--- src/rtl/dsp_share_arb.sv ---
// Round-robin arbiter sharing one pipelined DSP slice (P = (B+D)*A + C) between NREQ requesters.
// A tag pipeline follows each issued operand set so its DSP result is routed back to the owner.
module dsp_share_arb #(
    parameter int NREQ    = 4,
    parameter int LATENCY = 4
) (
    input  logic                 clk,
    input  logic                 rst_n,
    input  logic                 arb_en,
    input  logic [NREQ-1:0]      req_valid,
    output logic [NREQ-1:0]      req_ready,
    input  logic [NREQ*18-1:0]   req_a,
    input  logic [NREQ*18-1:0]   req_b,
    input  logic [NREQ*18-1:0]   req_d,
    input  logic [NREQ*48-1:0]   req_c,
    output logic [17:0]          dsp_a,
    output logic [17:0]          dsp_b,
    output logic [17:0]          dsp_d,
    output logic [47:0]          dsp_c,
    input  logic [47:0]          dsp_p,
    output logic [NREQ-1:0]      rsp_valid,
    output logic [47:0]          rsp_p,
    output logic [3:0]           inflight
);

    localparam int IDW = (NREQ > 1) ? $clog2(NREQ) : 1;

    logic [IDW-1:0]  ptr_q, ptr_d;
    logic [IDW-1:0]  cand;
    logic [IDW-1:0]  grantIdx;
    logic            grantHit;

    logic [17:0]     dspA_q, dspA_d;
    logic [17:0]     dspB_q, dspB_d;
    logic [17:0]     dspD_q, dspD_d;
    logic [47:0]     dspC_q, dspC_d;

    logic [LATENCY:0] tagValid_q, tagValid_d;
    logic [IDW-1:0]   tagId_q [LATENCY+1];
    logic [IDW-1:0]   tagId_d [LATENCY+1];

    logic [NREQ-1:0] rspValid_q, rspValid_d;
    logic [47:0]     rspP_q, rspP_d;
    logic [3:0]      inflight_q, inflight_d;

    // Search starts just after the last winner; reset also blocks grants so nothing is accepted then.
    always_comb begin
        grantHit  = 1'b0;
        grantIdx  = '0;
        cand      = '0;
        req_ready = '0;
        if (rst_n && arb_en) begin
            for (int k = 1; k <= NREQ; k++) begin
                cand = IDW'((int'(ptr_q) + k) % NREQ);
                if (!grantHit && req_valid[cand]) begin
                    grantHit = 1'b1;
                    grantIdx = cand;
                end
            end
        end
        if (grantHit) begin
            req_ready[grantIdx] = 1'b1;
        end
    end

    always_comb begin
        ptr_d      = ptr_q;
        dspA_d     = dspA_q;
        dspB_d     = dspB_q;
        dspD_d     = dspD_q;
        dspC_d     = dspC_q;
        tagValid_d = {tagValid_q[LATENCY-1:0], grantHit};
        tagId_d[0] = grantIdx;
        for (int k = 1; k <= LATENCY; k++) begin
            tagId_d[k] = tagId_q[k-1];
        end
        if (grantHit) begin
            ptr_d  = grantIdx;
            dspA_d = req_a[18*grantIdx +: 18];
            dspB_d = req_b[18*grantIdx +: 18];
            dspD_d = req_d[18*grantIdx +: 18];
            dspC_d = req_c[48*grantIdx +: 48];
        end

        // The last tag stage lines up with the DSP result for that same operation.
        rspValid_d = '0;
        rspP_d     = rspP_q;
        if (tagValid_q[LATENCY]) begin
            rspValid_d[tagId_q[LATENCY]] = 1'b1;
            rspP_d                       = dsp_p;
        end

        inflight_d = inflight_q;
        case ({grantHit, |rspValid_q})
            2'b10:   inflight_d = inflight_q + 4'd1;
            2'b01:   inflight_d = inflight_q - 4'd1;
            default: inflight_d = inflight_q;
        endcase
    end

    always_ff @(posedge clk or negedge rst_n) begin
        if (!rst_n) begin
            ptr_q      <= IDW'(NREQ - 1);
            dspA_q     <= '0;
            dspB_q     <= '0;
            dspD_q     <= '0;
            dspC_q     <= '0;
            tagValid_q <= '0;
            for (int k = 0; k <= LATENCY; k++) begin
                tagId_q[k] <= '0;
            end
            rspValid_q <= '0;
            rspP_q     <= '0;
            inflight_q <= '0;
        end else begin
            ptr_q      <= ptr_d;
            dspA_q     <= dspA_d;
            dspB_q     <= dspB_d;
            dspD_q     <= dspD_d;
            dspC_q     <= dspC_d;
            tagValid_q <= tagValid_d;
            for (int k = 0; k <= LATENCY; k++) begin
                tagId_q[k] <= tagId_d[k];
            end
            rspValid_q <= rspValid_d;
            rspP_q     <= rspP_d;
            inflight_q <= inflight_d;
        end
    end

    assign dsp_a     = dspA_q;
    assign dsp_b     = dspB_q;
    assign dsp_d     = dspD_q;
    assign dsp_c     = dspC_q;
    assign rsp_valid = rspValid_q;
    assign rsp_p     = rspP_q;
    assign inflight  = inflight_q;

endmodule

--- config.mk ---
export PLATFORM = asap7
export DESIGN_NAME = dsp_share_arb
export DESIGN_NICKNAME = d
export VERILOG_FILES = /design/src/rtl/dsp_share_arb.sv
export SDC_FILE = /design/constraint.sdc
export NUM_CORES = 1
export LEC_CHECK = 0
export BUFFER_PORTS_ARGS = -buffer_cell BUFx2_ASAP7_75t_R
export CAP_MARGIN = 5
export CORE_AREA = 0.5 0.5 21.2 21.4
export CORNER = TC
export DETAILED_ROUTE_END_ITERATION = 8
export DIE_AREA = 0 0 21.7 21.9
export PLACE_DENSITY = 0.66
export SYNTH_ARGS = -nofsm -noshare
export SYNTH_HDL_FRONTEND = slang
export SYNTH_SLANG_ARGS = --single-unit
--- constraint.sdc ---
# times in ps, capacitances in fF
create_clock -name clk -period 740 [get_ports clk]
set_input_delay 111 -clock clk [delete_from_list [all_inputs] [get_ports clk]]
set_output_delay 111 -clock clk [all_outputs]
set_load 1 [all_outputs]
==> results.toml, run 1 <==
[status]
status = "finished, final reports clean"

[floorplan]
die_w_microns = 21.7
io_pins = 625
chipHeight_microns = 21.9
die_area_sq_um = 475
fp-row-count = 77
core_sq_um = 429
initial_core_util_pct = 35.8

[timing]
period_needed_ps = 605
setup_tns_ps = 0
relSlewSlack_pct = 15.7
finalWorstSetupSlack_ps = 135
rsz0062_at_grt = "false"
holdWs_ps = 39.6
period_share_pct = 81.7
hold_viol_final = 0
tightest_slew_ps = 270
max_freq_mhz = 1650
setup_violations = 0
maxSlewViolCount = 0
skew_ps = 5.29

[critical_path]
critPathBufInv = 2
endpoint_kind = "primary output"
crit_chain = "AND3x1, OR3x1, BUFx6f, AND4x1, BUFx2"
critPathSlowestCell = "OR3x1"
start_kind = "flip-flop"
cpLargestDelayFamily = "simple AND/OR/NAND/NOR gates"
worstSetupPathType = "flip-flop to primary output"
crit_fanout = 70
cp.arrival_ps = 494
cp_slowest_stage_delay_ps = 84
required_ps = 629

[layout]
fin_nets = 2301
final_common_cell = "BUFx2"
syn2layout_area_growth_pct = 37.7
final_cell_mix = "624 x BUFx2, 202 x OA22x2, 180 x INVx1, 175 x DFFASRHQNx1, 175 x TIEHIx1"
layout-drive-gt1-share_pct = 61.6
design_area_sq_um = 211
fill_cells = 2257
num_antenna_cells = 0

[place]
place_ws_ps = 184
gp_congestion = 0.594
placed_area_sq_um = 205
dp_hpwl_microns = 3680
io_buffers = 624

[clock_network]
cts_max_path_buffers = 2
ctsHoldBuffers = 0
cts_setup_buffers = 0
clock-sinks = 175
tritoncts = "built"
htree_levels = 4
numCtsBuffers = 17
clock_latency_ps = 89
ctsRootBufferMaster = "BUFx4"
cts_resized = 0
path_clk_slew_ps = 19

[synthesis]
synth_ff_type = "DFFASRHQNx1"
syn_area_per_cell_sq_um = 0.140
synthCells = 1092
async_reset_ff_share_pct = 100
ys_ff_latch = 175
ys_types = 29
synth_area_sq_um = 153
seq_area_frac_synth_pct = 43.2
synth_warnings = 1

[min_path]
hold_path_class = "primary input to flip-flop"

[power]
p_sw_uw = 396
intPower_uw = 791
clock_power_share_pct = 19.2
p_seq_share_pct = 31.4
power_per_cell_area_mw_per_mm2 = 5620
cellLeakagePower_nw = 149
total_power_mw = 1.19
p_comb_share_pct = 49.4
peakVddDrop_mv = 2.10
switching_share_pct = 33.3

[route]
drc = 0
wirelength_microns = 4920
vias = 13800
antenna_left = 0
wl_per_cell_microns = 2.46
avgViaCountPerCell = 6.90
drtPass1Iterations = 4
first_iter_violations = 288

[grt]
grt_pass1_wl_microns = 7320
track_usage_pct = 12.3
grt.busiest_layer = "M2"
use_m2_pct = 26.3
overflow = 0
grt_max_degree = 119
grtUsagem4_pct = 7.08
grt_pass1_vias = 13200
groute.layer.m3.usage_pct = 22.7

[job]
cap_violations = 0
==> layer usage <==
layer / routed length, microns / part of all wire (%)
M7: 0 / 0
M6: 0 / 0
M5: 334 / 6.8
M4: 791 / 16
M3: 2140 / 44
M2: 1650 / 34
==> cell type report <==
cell class                 count  area (sq um)  share of cell area, %
multi-input combinational    646          71.0                   33.6
sequential                   175          66.3                   31.4
timing repair buffer         640          48.0                   22.7
inverter                     182          8.00                   3.79
tie                          175          7.65                   3.62
tap                          154          4.49                   2.13
clock buffer                  19          3.65                   1.73
clock inverter                12          2.07                  0.980
==> flip-flops by register name (all words and copies together) (netlist names) <==
register / count
tagId_q: 2
tagId_d: 8
tagValid_q: 5
rsp_p: 48
dsp_c: 48
dsp_a: 18
dsp_d: 18
rsp_valid: 4
inflight: 4
dsp_b: 18
ptr_q: 2
==> synthesized netlist by cell type (2+ instances only) <==
cell         number  area, sq um
NOR2x1            5        0.437
OR3x1             2        0.175
INVx2             2        0.117
AND3x1            6        0.525
NAND2x2           2        0.292
DFFASRHQNx1     175         66.3
BUFx2            46         3.35
INVx1           180         7.87
AOI21x1           2        0.233
AO221x1           2        0.292
AND2x2          152         13.3
BUFx4f           21         2.45
AND4x1            2        0.204
BUFx3            16         1.40
OA21x2          103         10.5
AO21x1          155         13.6
BUFx6f            4        0.583
OA22x2          202         29.5
XNOR2x2           4        0.642
OAI22x1           2        0.292
==> power by group through the flow <==
stage	logic (mW)	registers (mW)	clock network, mW
after detailed placement	0.580	0.380	0
final	0.586	0.373	0.228
after floorplan	0.425	0.377	0
after global routing	0.612	0.376	0.241
after CTS	0.582	0.373	0.231
after global placement	0.578	0.379	0
==> worst paths after layout <==
kind	depth (start not counted)	endpoint	start	slack [ps]
setup / recovery	5	req_ready[1]	ptr_q[1]$_DFFE_PN1P_	135
hold / removal	2	rsp_p[40]$_DFFE_PN0P_	dsp_p[40]	40
setup reg to reg	6	dsp_d[16]$_DFFE_PN0P_	ptr_q[0]$_DFFE_PN1P_	289
hold reg to reg	1	tagId_q[0]$_DFF_PN0_	tagId_d[0]$_DFF_PN0_	40
max in group asynchronous	3	ptr_q[1]$_DFFE_PN1P_	rst_n	532
min in group asynchronous	2	dsp_a[8]$_DFFE_PN0P_	rst_n	45
==> cell families (layout without fill, tap and decap cells) <==
| logic type | Yosys count | after routing | share of synthesized area, % |
|---|---|---|---|
| compound gates | 469 | 469 | 35.7 |
| xor+xnor | 4 | 4 | 0.418 |
| fa+ha+maj | 1 | 1 | 0.133 |
| buf+inv | 270 | 853 | 10.5 |
| flops | 175 | 175 | 43.2 |
| other cells | 1 | 175 | 0.0285 |
| simple gates | 172 | 172 | 10.1 |
==> through the flow <==
| step | utilization [%] | cells |
|---|---|---|
| floorplan | - | 1266 |
| global placement | 47.7 | 1970 |
| detailed placement | 47.7 | 1970 |
| CTS | 49.0 | 2001 |
| global route | 49.2 | 2003 |
| finish | 49.2 | 2003 |
No activity file was read; power rests on OpenSTA's default activity.
==> run 2, diff against run 1 <==
--- a/config.mk
+++ b/config.mk
@@ -7,11 +7,11 @@
 export LEC_CHECK = 0
 export BUFFER_PORTS_ARGS = -buffer_cell BUFx2_ASAP7_75t_R
 export CAP_MARGIN = 5
-export CORE_AREA = 0.5 0.5 21.2 21.4
+export CORE_AREA = 0.5 0.5 20.7 20.9
 export CORNER = TC
 export DETAILED_ROUTE_END_ITERATION = 8
-export DIE_AREA = 0 0 21.7 21.9
-export PLACE_DENSITY = 0.66
+export DIE_AREA = 0 0 21.2 21.4
+export PLACE_DENSITY = 0.71
 export SYNTH_ARGS = -nofsm -noshare
 export SYNTH_HDL_FRONTEND = slang
 export SYNTH_SLANG_ARGS = --single-unit
==> constraint.sdc (replaced) <==
# times in ps, capacitances in fF
create_clock -name clk -period 550 [get_ports clk]
set_input_delay 82.5 -clock clk [delete_from_list [all_inputs] [get_ports clk]]
set_output_delay 82.5 -clock clk [all_outputs]
set_load 1 [all_outputs]
==> run 2 against run 1 <==
The flow now finishes with violations (slew limit). Combinational power up 35%. First-iteration DRC count down 32%. Clock power up 45%. Die area down 4.5%. Non-clock buffer count unchanged. Largest cell class unchanged. Largest power group unchanged.
==> results.toml, run 2 (same netlist as run 1, synthesis figures left out) <==
[status]
status = "finished with violations"
violations = "slew limit"

[floorplan]
die_area_sq_um = 454
die_w_microns = 21.2
core_sq_um = 408
fp-row-count = 75
chipHeight_microns = 21.4
io_pins = 625
initial_core_util_pct = 37.6

[grt]
overflow = 0
track_usage_pct = 12.5
grt_max_degree = 114
grt_pass1_wl_microns = 7110
grt_pass1_vias = 13400

[critical_path]
worstSetupPathType = "flip-flop to flip-flop"
critPathSlowestCell = "OR3x1"
reg2regPathDepth = 6
cpLargestDelayFamily = "simple AND/OR/NAND/NOR gates"
cp_slowest_stage_delay_ps = 83
cp.arrival_ps = 582
required_ps = 620
worstReg2RegEnd = "dsp_c[30]$_DFFE_PN0P_"
crit_chain = "AND3x1, OR3x1, NAND2x2, BUFx24, OA22x2, OA21x2"
rrSetupSlack_ps = 38
endpoint_kind = "flip-flop"
start_kind = "flip-flop"
timing.rr.start = "ptr_q[0]$_DFFE_PN1P_"
critPathBufInv = 1
crit_fanout = 92

[route]
vias = 13800
avgViaCountPerCell = 6.91
drtPass1Iterations = 4
wl_per_cell_microns = 2.39
antenna_left = 0
drc = 0
first_iter_violations = 197
wirelength_microns = 4790

[layout]
final_cell_mix = "625 x BUFx2, 202 x OA22x2, 180 x INVx1, 175 x DFFASRHQNx1, 175 x TIEHIx1"
design_area_sq_um = 213
fill_cells = 2118
final_cells = 2000
layout-drive-gt1-share_pct = 61.6
fin_nets = 2301
syn2layout_area_growth_pct = 38.8
final_common_cell = "BUFx2"
num_antenna_cells = 0

[min_path]
min_to = "rsp_p[6]$_DFFE_PN0P_"
hold_depth = 2
min_from = "dsp_p[6]"
hold_path_class = "primary input to flip-flop"

[power]
cellLeakagePower_nw = 151
power_per_cell_area_mw_per_mm2 = 7630
peakVddDrop_mv = 2.38

[place]
dp_hpwl_microns = 3570
gp_congestion = 0.597
io_buffers = 624
placed_area_sq_um = 205
dp_cells = 1964

[timing]
max_freq_mhz = 1950
period_needed_ps = 512
maxSlewViolCount = 32
holdWs_ps = 10.4
tightest_slew_ps = 350
rsz0062_at_grt = "false"
period_share_pct = 93.1
relSlewSlack_pct = -9.27
setup_tns_ps = 0
setup_violations = 0
skew_ps = 6.09
hold_viol_final = 0

[clock_network]
ctsRootBufferMaster = "BUFx4"
clock_latency_ps = 89
tritoncts = "built"
htree_levels = 4
clock-sinks = 175
numCtsBuffers = 17
cts_max_path_buffers = 2
path_clk_slew_ps = 20
cts_setup_buffers = 0

[job]
cap_violations = 0
## run 2: cell types whose count changed in the layout (fill, tap and decap cells not counted), moves of 2 or more
cell / delta
BUFx3: -4
CKINVDCx6p67: +4
INVx5: -2
BUFx10: +2
INVx8: +2
## run 2: worst max-delay path by stage
stage | start | to | slack [ps] | cells past startpoint
6_report | ptr_q[0]$_DFFE_PN1P_ | dsp_c[30]$_DFFE_PN0P_ | 38 | 6
5_1_grt | ptr_q[0]$_DFFE_PN1P_ | req_ready[0] | 52 | 5
2_1_floorplan | req_valid[0] | req_ready[3] | 224 | 6
3_3_place_gp | req_valid[1] | dsp_b[6]$_DFFE_PN0P_ | 107 | 8
3_5_place_dp | req_valid[1] | dsp_b[6]$_DFFE_PN0P_ | 90 | 8
4_1_cts | ptr_q[0]$_DFFE_PN1P_ | req_ready[0] | 74 | 5
## run 2: through the flow
| stage | power (mW) | worst slack, ps | util [%] |
|---|---|---|---|
| after floorplan | 1.08 | 224 | - |
| after global placement | 1.28 | 107 | 50.2 |
| after detailed placement | 1.29 | 89.9 | 50.2 |
| after CTS | 1.62 | 73.8 | 52.0 |
| after global routing | 1.68 | 52.2 | 52.2 |
| final | 1.62 | 37.8 | 52.2 |
## run 2: what timing repair did
item,in CTS,in global routing
hold buffers,1,1
gates resized for setup,0,0
hold endpoints to repair,11,11
## run 2: layout make-up
class	instances	area (sq um)	share of cell area, %
tie	175	7.65	3.60
multi-input combinational	646	71.0	33.4
timing repair buffer	640	48.5	22.8
inverter	182	8.00	3.76
clock inverter	13	3.28	1.54
tap	150	4.37	2.05
sequential	175	66.3	31.2
clock buffer	19	3.75	1.76
## run 2: power breakdown
part           leakage [nW]  internal, mW  total, mW  switching (mW)
Clock                  7.69         0.160      0.331           0.172
Sequential             31.4         0.469      0.502          0.0323
Combinational           112         0.451      0.790           0.339
## run 2: layer usage
metal  share of wire [%]  track usage (%)  wire (microns)
M7                     0                0               0
M6                     0                0               0
M5                   6.6             4.90             316
M4                    16             7.33             771
M3                    45             23.8            2180
M2                    32             25.7            1520
==> run 3, diff against run 2 <==
==> constraint.sdc (replaced) <==
# times in ps, capacitances in fF
create_clock -name clk -period 435 [get_ports clk]
set_input_delay 65.25 -clock clk [delete_from_list [all_inputs] [get_ports clk]]
set_output_delay 65.25 -clock clk [all_outputs]
set_load 0.5 [all_outputs]
==> run 3 against run 2 <==
Combinational power is 25% higher. Clock power is 22% higher. Total power is 25% higher. Die area stayed put. Global-route usage is 0.051 points higher. Sequential share of layout area is 0.59 points lower. Wire length is 0.15% lower. The run now ends clean. Largest cell class unchanged. Clock skew is 0.74 ps higher. Non-clock buffer count is 60 higher. Clock-buffer cell count is 1 higher. Core utilization is 1.0 points higher. Sequential power is 26% higher.
==> results.toml, run 3 (same netlist as run 1, synthesis figures left out) <==
[timing]
setup_violations = 0
skew_ps = 6.83
finalWorstSetupSlack_ps = 21.6
setup_tns_ps = 0
tightest_slew_ps = 251
max_freq_mhz = 2420
maxSlewViolCount = 0
relSlewSlack_pct = 21.5
period_share_pct = 95.0
rsz0062_at_grt = "false"
period_needed_ps = 413
hold_viol_final = 0

[clock_network]
tritoncts = "built"
cts_max_path_buffers = 2
htree_levels = 4
numCtsBuffers = 17
clock-sinks = 175
path_clk_slew_ps = 20
ctsRootBufferMaster = "BUFx4"
clock_latency_ps = 89

[place]
place_ws_ps = 62.6
dp_hpwl_microns = 3640
io_buffers = 624
gp_congestion = 0.593

[floorplan]
die_area_sq_um = 454
die_w_microns = 21.2
chipHeight_microns = 21.4
fp-row-count = 75
core_sq_um = 408
initial_core_util_pct = 37.6
io_pins = 625

[layout]
num_antenna_cells = 0
syn2layout_area_growth_pct = 41.5
fin_nets = 2361
final_common_cell = "BUFx2"
final_cell_mix = "676 x BUFx2, 202 x OA22x2, 180 x INVx1, 175 x DFFASRHQNx1, 175 x TIEHIx1"
layout-drive-gt1-share_pct = 62.9

[min_path]
hold_path_class = "primary input to flip-flop"

[job]
cap_violations = 0

[route]
wirelength_microns = 4780
m4RoutedLength_microns = 764
drc = 0
wl_m3_microns = 2140
vias = 14100
first_iter_violations = 305
drtPass1Iterations = 6
wl_per_cell_microns = 2.32
wl_m2_microns = 1550
avgViaCountPerCell = 6.86
antenna_left = 0

[critical_path]
worstReg2RegEnd = "dsp_c[22]$_DFFE_PN0P_"
reg2regPathDepth = 6
crit_path_start = "ptr_q[1]$_DFFE_PN1P_"
crit_end = "req_ready[2]"
timing.rr.start = "ptr_q[0]$_DFFE_PN1P_"
worstSetupPathType = "flip-flop to primary output"
critPathSlowestCell = "DFFASRHQNx1"
endpoint_kind = "primary output"
cp_slowest_stage_delay_ps = 75
rrSetupSlack_ps = 41
crit_fanout = 21
crit_chain = "INVx2, AO221x1, AOI21x1, BUFx3, OA21x2, BUFx2"
cp.arrival_ps = 348
start_kind = "flip-flop"
required_ps = 370

[status]
status = "finished, final reports clean"

[grt]
grt_max_degree = 122
overflow = 0
grt_pass1_vias = 13500
grt_pass1_wl_microns = 7130
track_usage_pct = 12.5

[power]
power_per_cell_area_mw_per_mm2 = 9320
cellLeakagePower_nw = 155
peakVddDrop_mv = 3.40
==> run 3: worst max-delay path: cells and delay by family, from the launching register on <==
kind / cells / cell delay [ps]
AO/OA/AOI/OAI: 3 / 104
buffers and inverters: 3 / 79
flip-flops: 1 / 75
==> run 3: metrics by stage <==
step | power (mW) | std cells | hold slack [ps] | util (%) | area, sq um
after floorplan | 1.34 | 1266 | 38.6 | - | 161
after global placement | 1.60 | 1971 | 46.7 | 50.3 | 205
after detailed placement | 1.61 | 1971 | 46.9 | 50.3 | 205
after CTS | 2.02 | 2055 | 5.66 | 52.8 | 216
after global routing | 2.09 | 2060 | 2.93 | 53.2 | 217
final | 2.02 | 2060 | 11.3 | 53.2 | 217
==> run 3: layout make-up <==
type                            count  area, sq um
Tap cell                          150         4.37
Clock buffer                       20         3.79
Tie cell                          175         7.65
Multi-Input combinational cell    646         71.0
Inverter                          182         8.00
Clock inverter                     12         2.78
Sequential cell                   175         66.3
Timing Repair Buffer              700         53.1
Fill cell                        2093          191
==> run 3: how the worst min path moves through the flow <==
stage / start / end / slack [ps] / cells past startpoint
floorplan: rst_n / ptr_q[0]$_DFFE_PN1P_ / 39 / 0
global placement: tagValid_q[0]$_DFF_PN0_ / tagValid_q[1]$_DFF_PN0_ / 47 / 1
detailed placement: tagValid_q[0]$_DFF_PN0_ / tagValid_q[1]$_DFF_PN0_ / 47 / 1
CTS: dsp_p[45] / rsp_p[45]$_DFFE_PN0P_ / 6 / 3
global route: dsp_p[5] / rsp_p[5]$_DFFE_PN0P_ / 3 / 3
finish: dsp_p[5] / rsp_p[5]$_DFFE_PN0P_ / 11 / 3
==> run 3: layer usage <==
layer | up-vias | GRT usage, % | share of wire (%)
M7 | - | 0 | 0
M6 | 0 | 0 | 0
M3 | 1325 | 23.4 | 45
M1 | 5143 | - | -
M4 | 390 | 6.75 | 16
M2 | 7277 | 26.7 | 32
M5 | 0 | 5.24 | 6.8
==> run 3: power breakdown <==
part	switching (mW)	internal [mW]	total (mW)
sequential	0.0413	0.593	0.635
combinational	0.414	0.571	0.985
clock	0.205	0.198	0.403
total	0.661	1.36	2.02
==> run 3: timing repair <==
item	CTS	global route
endpoints found under the setup margin	0	3
setup buffers	0	3
gates resized for setup	0	1
endpoints found under the hold margin	59	0
hold buffers	52	0
